**config.mk**
```make
export PLATFORM = ihp-sg13g2
export DESIGN_NAME = aes_round_controller
export DESIGN_NICKNAME = d
export VERILOG_FILES = /design/src/rtl/aes_pkg.sv /design/src/rtl/aes_step_decode.sv /design/src/rtl/aes_round_controller.sv
export SDC_FILE = /design/constraint.sdc
export NUM_CORES = 1
export LEC_CHECK = 0
export ABC_AREA = 1
export BUFFER_PORTS_ARGS = -buffer_cell sg13g2_buf_2
export CORE_MARGIN = 22
export CORE_UTILIZATION = 45
export CTS_CLUSTER_SIZE = 6
export DETAILED_ROUTE_END_ITERATION = 8
export GPL_TIMING_DRIVEN = 0
export PLACE_DENSITY = 0.82
export SLEW_MARGIN = 40
export SYNTH_ARGS = -nofsm -noshare
export SYNTH_HDL_FRONTEND = slang
export SYNTH_HIERARCHICAL = 1
export SYNTH_SLANG_ARGS = --single-unit
```
**constraint.sdc**
```tcl
create_clock -name clock -period 3.2 [get_ports clock]
set_clock_uncertainty 0.1 [all_clocks]
set_input_delay 0.64 -clock clock [delete_from_list [all_inputs] [get_ports clock]]
set_output_delay 0.64 -clock clock [all_outputs]
set_load 0.01 [all_outputs]
```
**src/rtl/aes_pkg.sv**
```systemverilog
// Shared encodings and constants for the AES-128 round controller.
package aes_pkg;

  localparam int unsigned NUM_ROUNDS = 10;
  localparam int unsigned NUM_STEPS  = 40;
  localparam int unsigned STEP_W     = 6;

  // Datapath step select presented on dp_op.
  typedef enum logic [1:0] {
    OpSub    = 2'd0,
    OpShift  = 2'd1,
    OpMix    = 2'd2,
    OpAddKey = 2'd3
  } dp_op_e;

  // Controller FSM states.
  typedef enum logic [1:0] {
    StIdle = 2'd0,
    StRun  = 2'd1,
    StDone = 2'd2
  } ctrl_state_e;

endpackage

```
**src/rtl/aes_step_decode.sv**
```systemverilog
// Maps the step counter and direction onto the datapath step and round-key index.
module aes_step_decode
  import aes_pkg::*;
(
  input  logic [STEP_W-1:0] step_i,
  input  logic              encrypt_i,
  output dp_op_e            op_o,
  output logic [3:0]        round_o
);

  logic [STEP_W-1:0] step_m1;
  logic [3:0]        grp;
  logic [1:0]        phase;

  // Step 0 is the initial key add; the remaining steps fall into groups of four.
  always_comb begin
    step_m1 = step_i - 6'd1;
    grp     = step_m1[5:2];
    phase   = step_m1[1:0];
    op_o    = OpAddKey;
    round_o = 4'd0;
    if (encrypt_i) begin
      if (step_i == '0) begin
        op_o    = OpAddKey;
        round_o = 4'd0;
      end else begin
        round_o = grp + 4'd1;
        unique case (phase)
          2'd0:    op_o = OpSub;
          2'd1:    op_o = OpShift;
          // The last round has no MixColumns: its third step is the key add.
          2'd2:    op_o = (grp == 4'(NUM_ROUNDS - 1)) ? OpAddKey : OpMix;
          default: op_o = OpAddKey;
        endcase
      end
    end else begin
      if (step_i == '0) begin
        op_o    = OpAddKey;
        round_o = 4'(NUM_ROUNDS);
      end else begin
        // Group 9 only reaches phase 2, so the final round never issues MIX.
        round_o = 4'd9 - grp;
        unique case (phase)
          2'd0:    op_o = OpShift;
          2'd1:    op_o = OpSub;
          2'd2:    op_o = OpAddKey;
          default: op_o = OpMix;
        endcase
      end
    end
  end

endmodule

```
**src/rtl/aes_round_controller.sv**
```systemverilog
// AES-128 round sequencer: steps an external round datapath through 40 steps per block.
module aes_round_controller
  import aes_pkg::*;
(
  input  logic         clock,
  input  logic         n_rst,
  input  logic         start,
  input  logic         encrypt,
  input  logic [127:0] data_in,
  input  logic [127:0] dp_result,
  output logic [127:0] dp_state,
  output logic [1:0]   dp_op,
  output logic         dp_encrypt,
  output logic [3:0]   round_idx,
  output logic         busy,
  output logic         done,
  output logic [127:0] data_out
);

  ctrl_state_e       ctrl_q, ctrl_d;
  logic [127:0]      state_q, state_d;
  logic [STEP_W-1:0] step_q, step_d;
  logic              enc_q, enc_d;
  logic [127:0]      dout_q, dout_d;

  dp_op_e            dec_op;
  logic [3:0]        dec_round;
  logic              run;

  aes_step_decode u_step_decode (
    .step_i    (step_q),
    .encrypt_i (enc_q),
    .op_o      (dec_op),
    .round_o   (dec_round)
  );

  // State register and datapath-facing flops.
  always_ff @(posedge clock or negedge n_rst) begin
    if (!n_rst) begin
      ctrl_q  <= StIdle;
      state_q <= '0;
      step_q  <= '0;
      enc_q   <= 1'b1;
      dout_q  <= '0;
    end else begin
      ctrl_q  <= ctrl_d;
      state_q <= state_d;
      step_q  <= step_d;
      enc_q   <= enc_d;
      dout_q  <= dout_d;
    end
  end

  // Next-state logic: accept in IDLE, one datapath step per RUN cycle, one-cycle DONE.
  always_comb begin
    ctrl_d  = ctrl_q;
    state_d = state_q;
    step_d  = step_q;
    enc_d   = enc_q;
    dout_d  = dout_q;
    unique case (ctrl_q)
      StIdle: begin
        if (start) begin
          state_d = data_in;
          enc_d   = encrypt;
          step_d  = '0;
          ctrl_d  = StRun;
        end
      end
      StRun: begin
        state_d = dp_result;
        step_d  = step_q + 6'd1;
        if (step_q == 6'(NUM_STEPS - 1)) begin
          dout_d = dp_result;
          ctrl_d = StDone;
        end
      end
      StDone: ctrl_d = StIdle;
      default: ctrl_d = StIdle;
    endcase
  end

  // Outputs: decoded step only while running, reset-like defaults otherwise.
  always_comb begin
    run        = (ctrl_q == StRun);
    dp_state   = state_q;
    dp_op      = run ? dec_op : OpAddKey;
    round_idx  = run ? dec_round : 4'd0;
    dp_encrypt = enc_q;
    busy       = (ctrl_q != StIdle);
    done       = (ctrl_q == StDone);
    data_out   = dout_q;
  end

endmodule

```
== Word-level counts from Yosys, hierarchy flattened ==
Cells that the tools add are included.
Storage, ports and cells
  input port bits: 260
  output and inout port bits: 265
  bits in registers: 265
  word-level logic and storage cells: 44
Operators by class
  eq/ne operators: 8
  muxes and demuxes: 18
  add/sub/neg operators: 4
  reduce and logical (&&, ||, !) cells: 9
Operator list (number)
  128-bit case mux with 2 select lines: 1
  128-bit two-way mux: 1
  4-bit two-way mux: 4
  2-bit two-way mux: 6
  2-bit case mux with 3 select lines: 2
  6-bit case mux with 2 select lines: 1
  2-bit AND reduction: 4
  6-bit by 1-bit adder with 6-bit output, second input constant: 1
  6-bit equality test, second input constant: 1
  6-bit zero test: 1
  6-bit two-way mux: 1
  6-bit by 1-bit subtractor with 6-bit output, second input constant: 1
  4-bit by 1-bit adder with 4-bit output, second input constant: 1
  2-bit by 1-bit equality test with 1-bit output, second input constant: 2
  2-bit equality test, second input constant: 2
  4-bit equality test, second input constant: 1
  2-bit zero test: 2
  2-bit case mux with 2 select lines: 1
  2-bit nonzero test: 2
  4-bit subtractor, first input constant: 1
  2-bit by 1-bit inequality test with 1-bit output, second input constant: 1
  2-bit inequality test, second input constant: 1
  1-bit two-way mux: 1

== Longest topological paths before layout ==
Gate-level depths: netlist of run 1.
  word-level depth: 7
  mapped depth: 10
  depth with buffers taken out: 10

== Hierarchy ==
Netlist of run 1, hierarchy kept.
By module, submodules not included
  aes_round_controller: instances 1, area each 20517.7 µm², cells each 1211
  aes_step_decode: instances 1, area each 344.7 µm², cells each 38

== Least setup slack after synthesis of run 1 ==
OpenSTA, ideal clock, no wires.
  path kind: flip-flop to output port
  from: register step_q[0]
  to: output port round_idx[3]
  stages on the path, launching flop included: 7
  data required time: 2.460 ns
  arrival: 0.918 ns
  setup slack: 1.542 ns
  cell sequence: dfrbpq_1 -> nor2_2 -> nand4_1 -> xnor2_1 -> nand3_1 -> nand2_2 -> nor2b_1
On the way
  longest elaborated chain between the ends: 5
Ends and longest elaborated chain
  start, declared: line aes_round_controller.sv:22  | logic [STEP_W-1:0] step_q, step_d;
  start signal, assigned: line aes_round_controller.sv:48  | step_q <= step_d;
  6-bit by 1-bit subtractor with 6-bit output: line aes_step_decode.sv:17  | step_m1 = step_i - 6'd1;
  4-bit subtractor or 4-bit by 1-bit adder with 4-bit output (tied branches): line aes_step_decode.sv:42, aes_step_decode.sv:27
  4-bit two-way mux, on equally long branches: line aes_step_decode.sv:37, aes_step_decode.sv:23
  4-bit two-way mux *: line aes_step_decode.sv:22  | if (encrypt_i) begin
  named net dec_round[3]: line aes_round_controller.sv:27  | logic [3:0] dec_round;
  4-bit two-way mux *: line aes_round_controller.sv:88  | round_idx = run ? dec_round : 4'd0;
  end, declared: line aes_round_controller.sv:14  | output logic [3:0] round_idx,
The timed path passes the listed nets; every way through them passes the cells marked *.

== Final worst setup path of run 1 ==
  from: register ctrl_q[0]
  to: output port dp_op[1]
On the way
  longest elaborated chain between the ends: 2
Ends and longest elaborated chain
  start, declared: line aes_round_controller.sv:20  | ctrl_state_e ctrl_q, ctrl_d;
  start signal, assigned: line aes_round_controller.sv:40  | ctrl_q <= StIdle;
  start signal, assigned: line aes_round_controller.sv:46  | ctrl_q <= ctrl_d;
  2-bit by 1-bit equality test with 1-bit output: line aes_round_controller.sv:85  | run = (ctrl_q == StRun);
  2-bit two-way mux: line aes_round_controller.sv:87  | dp_op = run ? dec_op : OpAddKey;
  end, declared: line aes_round_controller.sv:12  | output logic [1:0] dp_op,
Every way passes these cells.

==> flow_summary.json, run 1 <==
{
  "worstPathCellList": "inv_2, nor2_2, buf_4, buf_1, buf_4, buf_1, buf_2, buf_1, nand2b_1, buf_2",
  "grt_pass1_vias": 11698,
  "syn_nets": 1509,
  "grtUsagemetal4_pct": 0.441,
  "leakage_nw": 1290,
  "path_buf_inv": 8,
  "fin_setup_tns_ns": 0,
  "area_growth_pct": 38.5,
  "cts_tree": "done",
  "netlist.area_leader.share_pct": 62.2,
  "hold_path_depth": 2,
  "ff2ff_path_depth": 10,
  "cp_common_cell": "buf_1",
  "ant_nets": 0,
  "clkLatencyLatePin_ns": 0.32,
  "final_cell_mix": "554 x buf_2, 265 x dfrbpq_1, 264 x o21ai_1, 229 x inv_1, 226 x nand2_1",
  "crit_type": "reg -> out",
  "holdPathEnd": "data_out[12]",
  "cp_max_fo": 8,
  "post_drt_wl_per_cell_um": 34.8,
  "power.internal_mw": 9.93,
  "grt_setup_unrepaired": "false",
  "nets": 2209,
  "routed-via-count": 11762,
  "clock-sinks": 265,
  "post_dp_cell_area_um2": 26500,
  "diodes": 0,
  "grtUsagemetal2_pct": 31.4,
  "drtIter0Drc": 731,
  "postSynth.topFlopCell": "dfrbpq_1",
  "synth.distinct_cells": 23,
  "layout_setup_ws_ns": 0.229,
  "finalNonFillerCells": 1952,
  "drv_slew": 0,
  "cp_top_family": "buffers and inverters",
  "reg2reg_setup_slack_ns": 1.02,
  "cp.arrival_ns": 2.23,
  "die-area_um2": 67300,
  "boundaryPins": 525,
  "hpwl_mm": 55.6,
  "period_minus_slack_ns": 2.97,
  "drv_fanout": 0,
  "final_cell_area_um2": 28900,
  "syn-mean-instance-area_um2": 16.7,
  "cts-hold-fix-buffers": 0,
  "crit_path_start_kind": "flop",
  "htree_levels": 3,
  "worstMarginPinSlew_ns": 0.354,
  "cp_slowest_cell": "buf_1",
  "switching_share_pct": 26.1,
  "synth_area_leaders": "dfrbpq_1 62%, o21ai_1 11%, nand2_1 7.9%",
  "grt_max_degree": 9,
  "outcome": "complete, no violations",
  "cts_setup_buffers": 0,
  "period_share_pct": 92.8,
  "grtUsagemetal3_pct": 20.6,
  "antenna_found_initial": 0,
  "die_width_um": 259,
  "drc": 0,
  "die_y_um": 259,
  "grt_first_pass_wirelength_mm": 96.8,
  "place_ws_ns": 0.521,
  "nWellTaps": 0,
  "max_freq_mhz": 337,
  "postSynthCellCount": 1249,
  "min_from": "data_out[12]",
  "grtUsageTotal_pct": 12.8,
  "final_common_cell": "buf_2",
  "netlist.top_cell.by_area": "dfrbpq_1",
  "hp-class": "reg -> reg",
  "power_mw": 13.4,
  "path_clk_slew_ns": 0.02,
  "critical_path_required_ns": 2.46,
  "r2r_end": "dp_state[98]",
  "drt-pass1-iter-count": 4,
  "synth_warnings": 4,
  "placed_cells": 1893,
  "cap_violations": 0,
  "r2r_start": "ctrl_q[0]",
  "syn_area_um2": 20900,
  "postCtsResizedCells": 0,
  "final_util_pct": 63.5,
  "yosysSeqAreaShare_pct": 62.2,
  "p_switching_mw": 3.52,
  "power_density_nw_per_um2": 465,
  "power_frac_seq_pct": 49.6,
  "grt_remaining_overflow": 0,
  "via_per_inst": 6.03,
  "layout-drive-gt1-share_pct": 32.9,
  "place.gp.congestion": 0.650,
  "relSlewSlack_pct": 85.9,
  "coreArea_um2": 45500,
  "cts_buffers": 54,
  "p_comb_share_pct": 24.6,
  "start_util_pct": 45.8,
  "ir_drop_uv": 6420,
  "rows": 56,
  "holdWs_ns": 0.186,
  "cts.root.buffer_cell": "buf_8",
  "clkPwrFrac_pct": 25.8,
  "crit_cells": 10,
  "hold_viol": 0,
  "ys_seq_elements": 265,
  "setup_viol": 0,
  "end_kind": "output pin",
  "clockBufferDepth": 3,
  "slowest_delay_ns": 0.30,
  "busiest_layer": "Metal2",
  "io_buffers": 524,
  "wirelength_mm": 68.0
}
sequential cells by signal, indices dropped and copies added (netlist names):
register	cells
data_out	128
dp_state	128
step_q	6
ctrl_q	2
dp_encrypt	1
cell usage after synthesis (3+ instances only):
cell,n
a21oi_1,7
a22oi_1,84
buf_1,29
buf_2,30
buf_4,15
dfrbpq_1,265
inv_1,228
nand2_1,226
nand2_2,6
nand2b_1,3
nand3_1,32
nor2_1,34
nor2_2,4
nor2b_1,5
nor3_1,4
o21ai_1,264
worst max-delay path by stage:
stage | slack (ns) | endpoint | from
3_5_place_dp | 0.52 | dp_op[1] | ctrl_q[0]
6_report | 0.23 | dp_op[1] | ctrl_q[0]
5_1_grt | 0.04 | dp_op[1] | ctrl_q[0]
3_3_place_gp | -1.01 | dp_state[35] | n_rst
4_1_cts | 0.17 | dp_op[1] | ctrl_q[0]
2_1_floorplan | 1.54 | round_idx[3] | step_q[0]
layer usage:
layer | up-vias | routed length, um
Metal5 | - | 82
Metal2 | 5627 | 33800
Metal1 | 5643 | -
Metal4 | 4 | 3300
Metal3 | 488 | 30800
worst register-to-register path, stage delays in order (launching register included):
cell and delay [ns]:
dfrbpq_1 0.22, inv_2 0.06, nor2_2 0.07, buf_4 0.11
buf_1 0.30, buf_4 0.22, buf_1 0.29, buf_2 0.18
buf_1 0.27, a22oi_1 0.15, o21ai_1 0.06
power by group through the flow:
stage / Sequential, mW / Clock, mW / Combinational, mW
finish: 6.68 / 3.46 / 3.31
global placement: 6.68 / 0 / 3.11
global route: 6.76 / 3.59 / 3.59
detailed placement: 6.68 / 0 / 3.29
CTS: 6.66 / 3.47 / 3.31
floorplan: 6.86 / 0 / 1.13
cell type report:
class                           count  area [um2]
Timing Repair Buffer              644        5620
Fill cell                        2185       16600
Clock inverter                      2        16.3
Inverter                          230        1260
Multi-Input combinational cell    678        5880
Sequential cell                   265       13000
Clock buffer                       57        2390
Buffer                             76         748
cells by family (layout without fill, tap and decap cells):
| kind of cell | Yosys count | in the layout | synth area share [%] |
|---|---|---|---|
| AOI/OAI and AO/OA | 356 | 356 | 16.2 |
| and+or+nand+nor | 318 | 318 | 11.7 |
| xor gates and xnor gates | 4 | 4 | 0.278 |
| DFF | 265 | 265 | 62.2 |
| buffers and inverters | 306 | 1009 | 9.60 |
Note: power is estimated with default switching activity, not from simulation.
==> inputs of run 2 (changes only) <==
- PLACE_DENSITY: 0.82 -> 0.81
- SYNTH_HIERARCHICAL: 1 -> not set
==> run 2 against run 1 <==
Compared with the run above:
- sequential share of layout area is 2.9 points lower
- final cell count increased by 4.8%
- synthesized area increased by 8.2%
- global-route usage increased by 0.78 points
- die area increased by 6.8%
- core utilization fell by 1.6 points
- setup slack improved by 0.41 ns
- worst hold slack lost 0.0049 ns
- critical path depth did not move
- cell area grew 6.9%
- first-iteration DRC count is 21% higher
- register-to-register slack lost 0.27 ns
- critical path type unchanged
- critical endpoint is now round_idx[2]
==> flow_summary.json, run 2 <==
{
  "final_cell_mix": "536 x buf_2, 265 x dfrbpq_1, 258 x nand2_1, 239 x buf_1, 129 x nand4_1",
  "place.gp.congestion": 0.652,
  "postSynth.topFlopCell": "dfrbpq_1",
  "relSlewSlack_pct": 69.3,
  "cts-hold-fix-buffers": 0,
  "fillers": 2529,
  "final_cell_area_um2": 30900,
  "grt_pass1_vias": 13052,
  "postSynthCellCount": 1305,
  "nWellTaps": 0,
  "leakage_nw": 1440,
  "cp.arrival_ns": 1.82,
  "postCtsResizedCells": 0,
  "post_dp_cell_area_um2": 28500,
  "grt_setup_unrepaired": "false",
  "drt-pass1-iter-count": 5,
  "cp_max_fo": 8,
  "post_drt_wl_per_cell_um": 37.7,
  "boundaryPins": 525,
  "die-area_um2": 71800,
  "synth_most_common_cell": "dfrbpq_1",
  "via_per_inst": 6.41,
  "cap_violations": 0,
  "netlist.area_leader.share_pct": 57.5,
  "drc": 0,
  "layout-drive-gt1-share_pct": 35.6,
  "die_width_um": 268,
  "period_share_pct": 80.0,
  "finalNonFillerCells": 2045,
  "start_util_pct": 45.3,
  "outcome": "complete, no violations",
  "rows": 59,
  "cts_tree": "done",
  "crit_path_start_kind": "flop",
  "drv_slew": 0,
  "crit_type": "reg -> out",
  "grtUsageTotal_pct": 13.6,
  "htree_levels": 3,
  "worstMarginPinSlew_ns": 0.770,
  "hpwl_mm": 63.3,
  "power_density_nw_per_um2": 503,
  "routedLengthmetal2_mm": 38.0,
  "drv_fanout": 0,
  "cts_setup_buffers": 0,
  "syn_nets": 1565,
  "routed-via-count": 13115,
  "max_freq_mhz": 391,
  "cts_buffers": 54,
  "grt_first_pass_wirelength_mm": 109,
  "synth.distinct_cells": 24,
  "syn-mean-instance-area_um2": 17.3,
  "area_growth_pct": 36.7,
  "hold_viol": 0,
  "drtIter0Drc": 884,
  "grt_remaining_overflow": 0,
  "netlist.top_cell.by_area": "dfrbpq_1",
  "io_buffers": 524,
  "die_y_um": 268,
  "ys_seq_elements": 265,
  "synthTopCellsByCount": "265 x dfrbpq_1, 258 x nand2_1, 129 x nand4_1",
  "synth_warnings": 1,
  "period_minus_slack_ns": 2.56,
  "clock-sinks": 265,
  "final_common_cell": "buf_2",
  "synth_area_leaders": "dfrbpq_1 57%, nand2_1 8.3%, nand4_1 6.2%",
  "end_kind": "output pin",
  "ir_drop_uv": 15600,
  "wirelength_mm": 77.2,
  "antenna_found_initial": 0,
  "critical_path_required_ns": 2.46,
  "grt_max_degree": 9,
  "ant_nets": 0,
  "setup_viol": 0,
  "clkLatencyLatePin_ns": 0.32,
  "cts.root.buffer_cell": "buf_8",
  "yosysSeqAreaShare_pct": 57.5,
  "syn_area_um2": 22600,
  "wl_metal4_mm": 4.06,
  "diodes": 0,
  "path_clk_slew_ns": 0.02,
  "clockBufferDepth": 3,
  "topRoutingLayerUsed": "Metal5",
  "nets": 2302,
  "wl_metal3_mm": 35.1,
  "hp-class": "reg -> reg",
  "coreArea_um2": 49900,
  "placed_cells": 1986
}
==> run 2: layout make-up <==
cell class / instances / area [um2] / area share, %
Timing Repair Buffer: 681 / 5890 / 19.1
Buffer: 115 / 1410 / 4.57
Clock inverter: 2 / 16.3 / 0.0529
Inverter: 115 / 628 / 2.03
Sequential cell: 265 / 13000 / 42.0
Clock buffer: 57 / 2390 / 7.74
Multi-Input combinational cell: 810 / 7560 / 24.5
==> run 2: cells by family after synthesis <==
logic type      synth area share [%]
simple gates                    21.4
xor+xnor                       0.129
flops                           57.5
buf+inv                         9.03
compound gates                  12.0
==> run 2: worst max-delay path, stage by stage (launching register included) <==
cell and delay [ns]:
dfrbpq_1 0.21, inv_1 0.04, nor2_1 0.05, buf_1 0.14, buf_1 0.14, buf_1 0.25
buf_1 0.17, buf_1 0.20, o21ai_1 0.08, a21oi_1 0.09, buf_2 0.11
==> run 2: power breakdown <==
part | switching (mW) | internal, mW
registers | 0.586 | 6.48
logic | 3.03 | 1.95
clock network | 1.11 | 2.37
==> run 2: routing by layer <==
metal   GRT usage (%)  vias to the layer above
Metal5              0                        -
Metal4          0.366                        8
Metal3           21.7                      580
Metal2           33.5                     6355
Metal1              -                     6172
==> run 2: path summary, 6_finish.rpt <==
kind,startpoint,to,slack (ns),cells past startpoint
max,ctrl_q[0],round_idx[2],0.64,10
min,data_out[0],data_out[0],0.18,2
max reg2reg,step_q[0],data_out[72],0.75,14
min reg2reg,data_out[0],data_out[0],0.18,2
max in group asynchronous,n_rst,data_out[61],1.20,6
min in group asynchronous,n_rst,dp_state[60],0.93,3
==> run 2: metrics by stage <==
| stage | power, mW | worst slack, ns | utilization, % | hold WS, ns | setup TNS, ns |
|---|---|---|---|---|---|
| floorplan | 9.27 | 1.52 | - | 0.189 | 0 |
| global placement | 11.6 | -1.03 | 54.8 | 0.174 | -248.46 |
| detailed placement | 12.0 | 0.689 | 57.1 | 0.176 | 0 |
| CTS | 15.5 | 0.609 | 61.9 | 0.183 | 0 |
| global route | 16.2 | 0.442 | 61.9 | 0.192 | 0 |
| finish | 15.5 | 0.640 | 61.9 | 0.181 | 0 |
==> inputs of run 3 (changes only) <==
- PLACE_DENSITY: 0.81 -> 0.84
- clock period: 3.2 -> 2.3 ns (I/O delays scaled with it)
==> run 3 against run 2 <==
Compared with the run above:
- largest cell class unchanged
- critical path type unchanged
- setup slack worse by 0.62 ns
- highest routed layer unchanged
- sequential cell count unchanged
- register-to-register slack worse by 0.51 ns
- sequential power up 39%
==> flow_summary.json, run 3 (synthesis gave the netlist of run 2 again) <==
{
  "crit_type": "reg -> out",
  "die_y_um": 268,
  "period_minus_slack_ns": 2.28,
  "layout-drive-gt1-share_pct": 35.8,
  "slowest_delay_ns": 0.22,
  "final_common_cell": "buf_2",
  "ir_drop_uv": 16700,
  "diodes": 0,
  "worstPathCellList": "inv_1, nor2_1, buf_1, buf_1, buf_4, buf_1, buf_2, o21ai_1, a21oi_1, buf_2",
  "cts-hold-fix-buffers": 0,
  "p_comb_share_pct": 32.1,
  "grt_first_pass_wirelength_mm": 110,
  "path_buf_inv": 7,
  "clock-sinks": 265,
  "cp_slowest_cell": "dfrbpq_1",
  "critical_path_required_ns": 1.74,
  "power_density_nw_per_um2": 701,
  "drt-pass1-iter-count": 5,
  "cp_max_fo": 8,
  "clkLatencyLatePin_ns": 0.32,
  "grt_remaining_overflow": 0,
  "switching_share_pct": 30.6,
  "htree_levels": 3,
  "p_switching_mw": 6.63,
  "outcome": "complete, no violations",
  "cts_buffers": 54,
  "end_kind": "output pin",
  "area_growth_pct": 36.9,
  "grt_setup_unrepaired": "true",
  "start_util_pct": 45.3,
  "power.internal_mw": 15.0,
  "cp_common_cell": "buf_1",
  "grtUsageTotal_pct": 13.7,
  "drv_slew": 0,
  "path_clk_slew_ns": 0.03,
  "cts.root.buffer_cell": "buf_8",
  "cp_top_family": "buffers and inverters",
  "hp-class": "in -> reg",
  "post_drt_wl_per_cell_um": 38.1,
  "relSlewSlack_pct": 83.2,
  "boundaryPins": 525,
  "max_freq_mhz": 438,
  "crit_path_start_kind": "flop",
  "cap_violations": 0,
  "coreArea_um2": 49900,
  "die-area_um2": 71800,
  "power_frac_seq_pct": 45.5,
  "ant_nets": 0,
  "cp.arrival_ns": 1.72,
  "worstMarginPinSlew_ns": 0.421,
  "nets": 2303,
  "drv_fanout": 0,
  "wirelength_mm": 77.9,
  "clockBufferDepth": 3,
  "final_cell_mix": "539 x buf_2, 265 x dfrbpq_1, 258 x nand2_1, 235 x buf_1, 129 x nand4_1",
  "place.gp.congestion": 0.651,
  "holdWs_ns": 0.181,
  "leakage_nw": 1440,
  "setup_viol": 0,
  "period_share_pct": 99.2,
  "rows": 59,
  "cts_tree": "done",
  "placed_cells": 1987,
  "grt_pass1_vias": 13108,
  "grt_max_degree": 9,
  "fin_setup_tns_ns": 0,
  "die_width_um": 268,
  "finalNonFillerCells": 2046,
  "nWellTaps": 0,
  "hold_viol": 0,
  "routed-via-count": 13127,
  "drc": 0,
  "hpwl_mm": 63.7,
  "antenna_found_initial": 0,
  "via_per_inst": 6.42,
  "io_buffers": 524,
  "drtIter0Drc": 933,
  "clkPwrFrac_pct": 22.5
}
run 3: changes by cell type in the layout (fill, tap and decap cells not counted):
| cell | before | now |
|---|---|---|
| buf_1 | 239 | 235 |
| buf_4 | 3 | 5 |
| buf_2 | 536 | 539 |
run 3: through the flow:
stage	power [mW]	utilization (%)	instance area [um2]	worst slack, ns
5_1_grt	22.5	62.0	30900	-0.121
6_report	21.7	62.0	30900	0.0180
3_3_place_gp	16.1	54.8	27300	-1.72
2_1_floorplan	12.9	-	22600	0.797
4_1_cts	21.6	61.9	30900	0.00368
3_5_place_dp	16.7	57.1	28500	-0.197
run 3: layout make-up:
class / instances / area, um2
clock inverters: 2 / 16.3
flip-flops and latches: 265 / 13000
multi-input cells: 810 / 7560
inverters: 115 / 628
repair buffers: 682 / 5920
fillers: 2531 / 19000
plain buffers: 115 / 1410
clock buffers: 57 / 2390
run 3: worst paths after layout:
path                       cells after the start            end  slack, ns     startpoint
hold reg to reg                                2  data_out[104]       0.18  data_out[104]
min in group asynchronous                      2   dp_state[67]       0.43          n_rst
setup / recovery                              10   round_idx[2]       0.02      ctrl_q[0]
max in group asynchronous                      5   data_out[33]       0.78          n_rst
hold / removal                                 2     dp_encrypt       0.18        encrypt
setup reg to reg                              14   data_out[73]       0.24      step_q[0]
run 3: power groups by stage:
stage          clock network, mW  logic (mW)  registers, mW
3_3_place_gp                   0        6.28           9.83
6_report                    4.86        6.95           9.85
3_5_place_dp                   0        6.85           9.84
5_1_grt                     5.03        7.53           9.97
4_1_cts                     4.85        6.89           9.83
2_1_floorplan                  0        2.76           10.1
run 3: routing by layer:
layer / GRT usage [%] / wire [um]
Metal2: 33.4 / 37200
Metal3: 22.2 / 35500
Metal4: 0.654 / 5080
Metal5: 0 / 128
run 3: repair_timing:
action / in CTS / in global routing
gates resized for setup: 3 / 4
endpoints found under the setup margin: 66 / 22
setup buffers: 0 / 0
gates cloned: 0 / 0
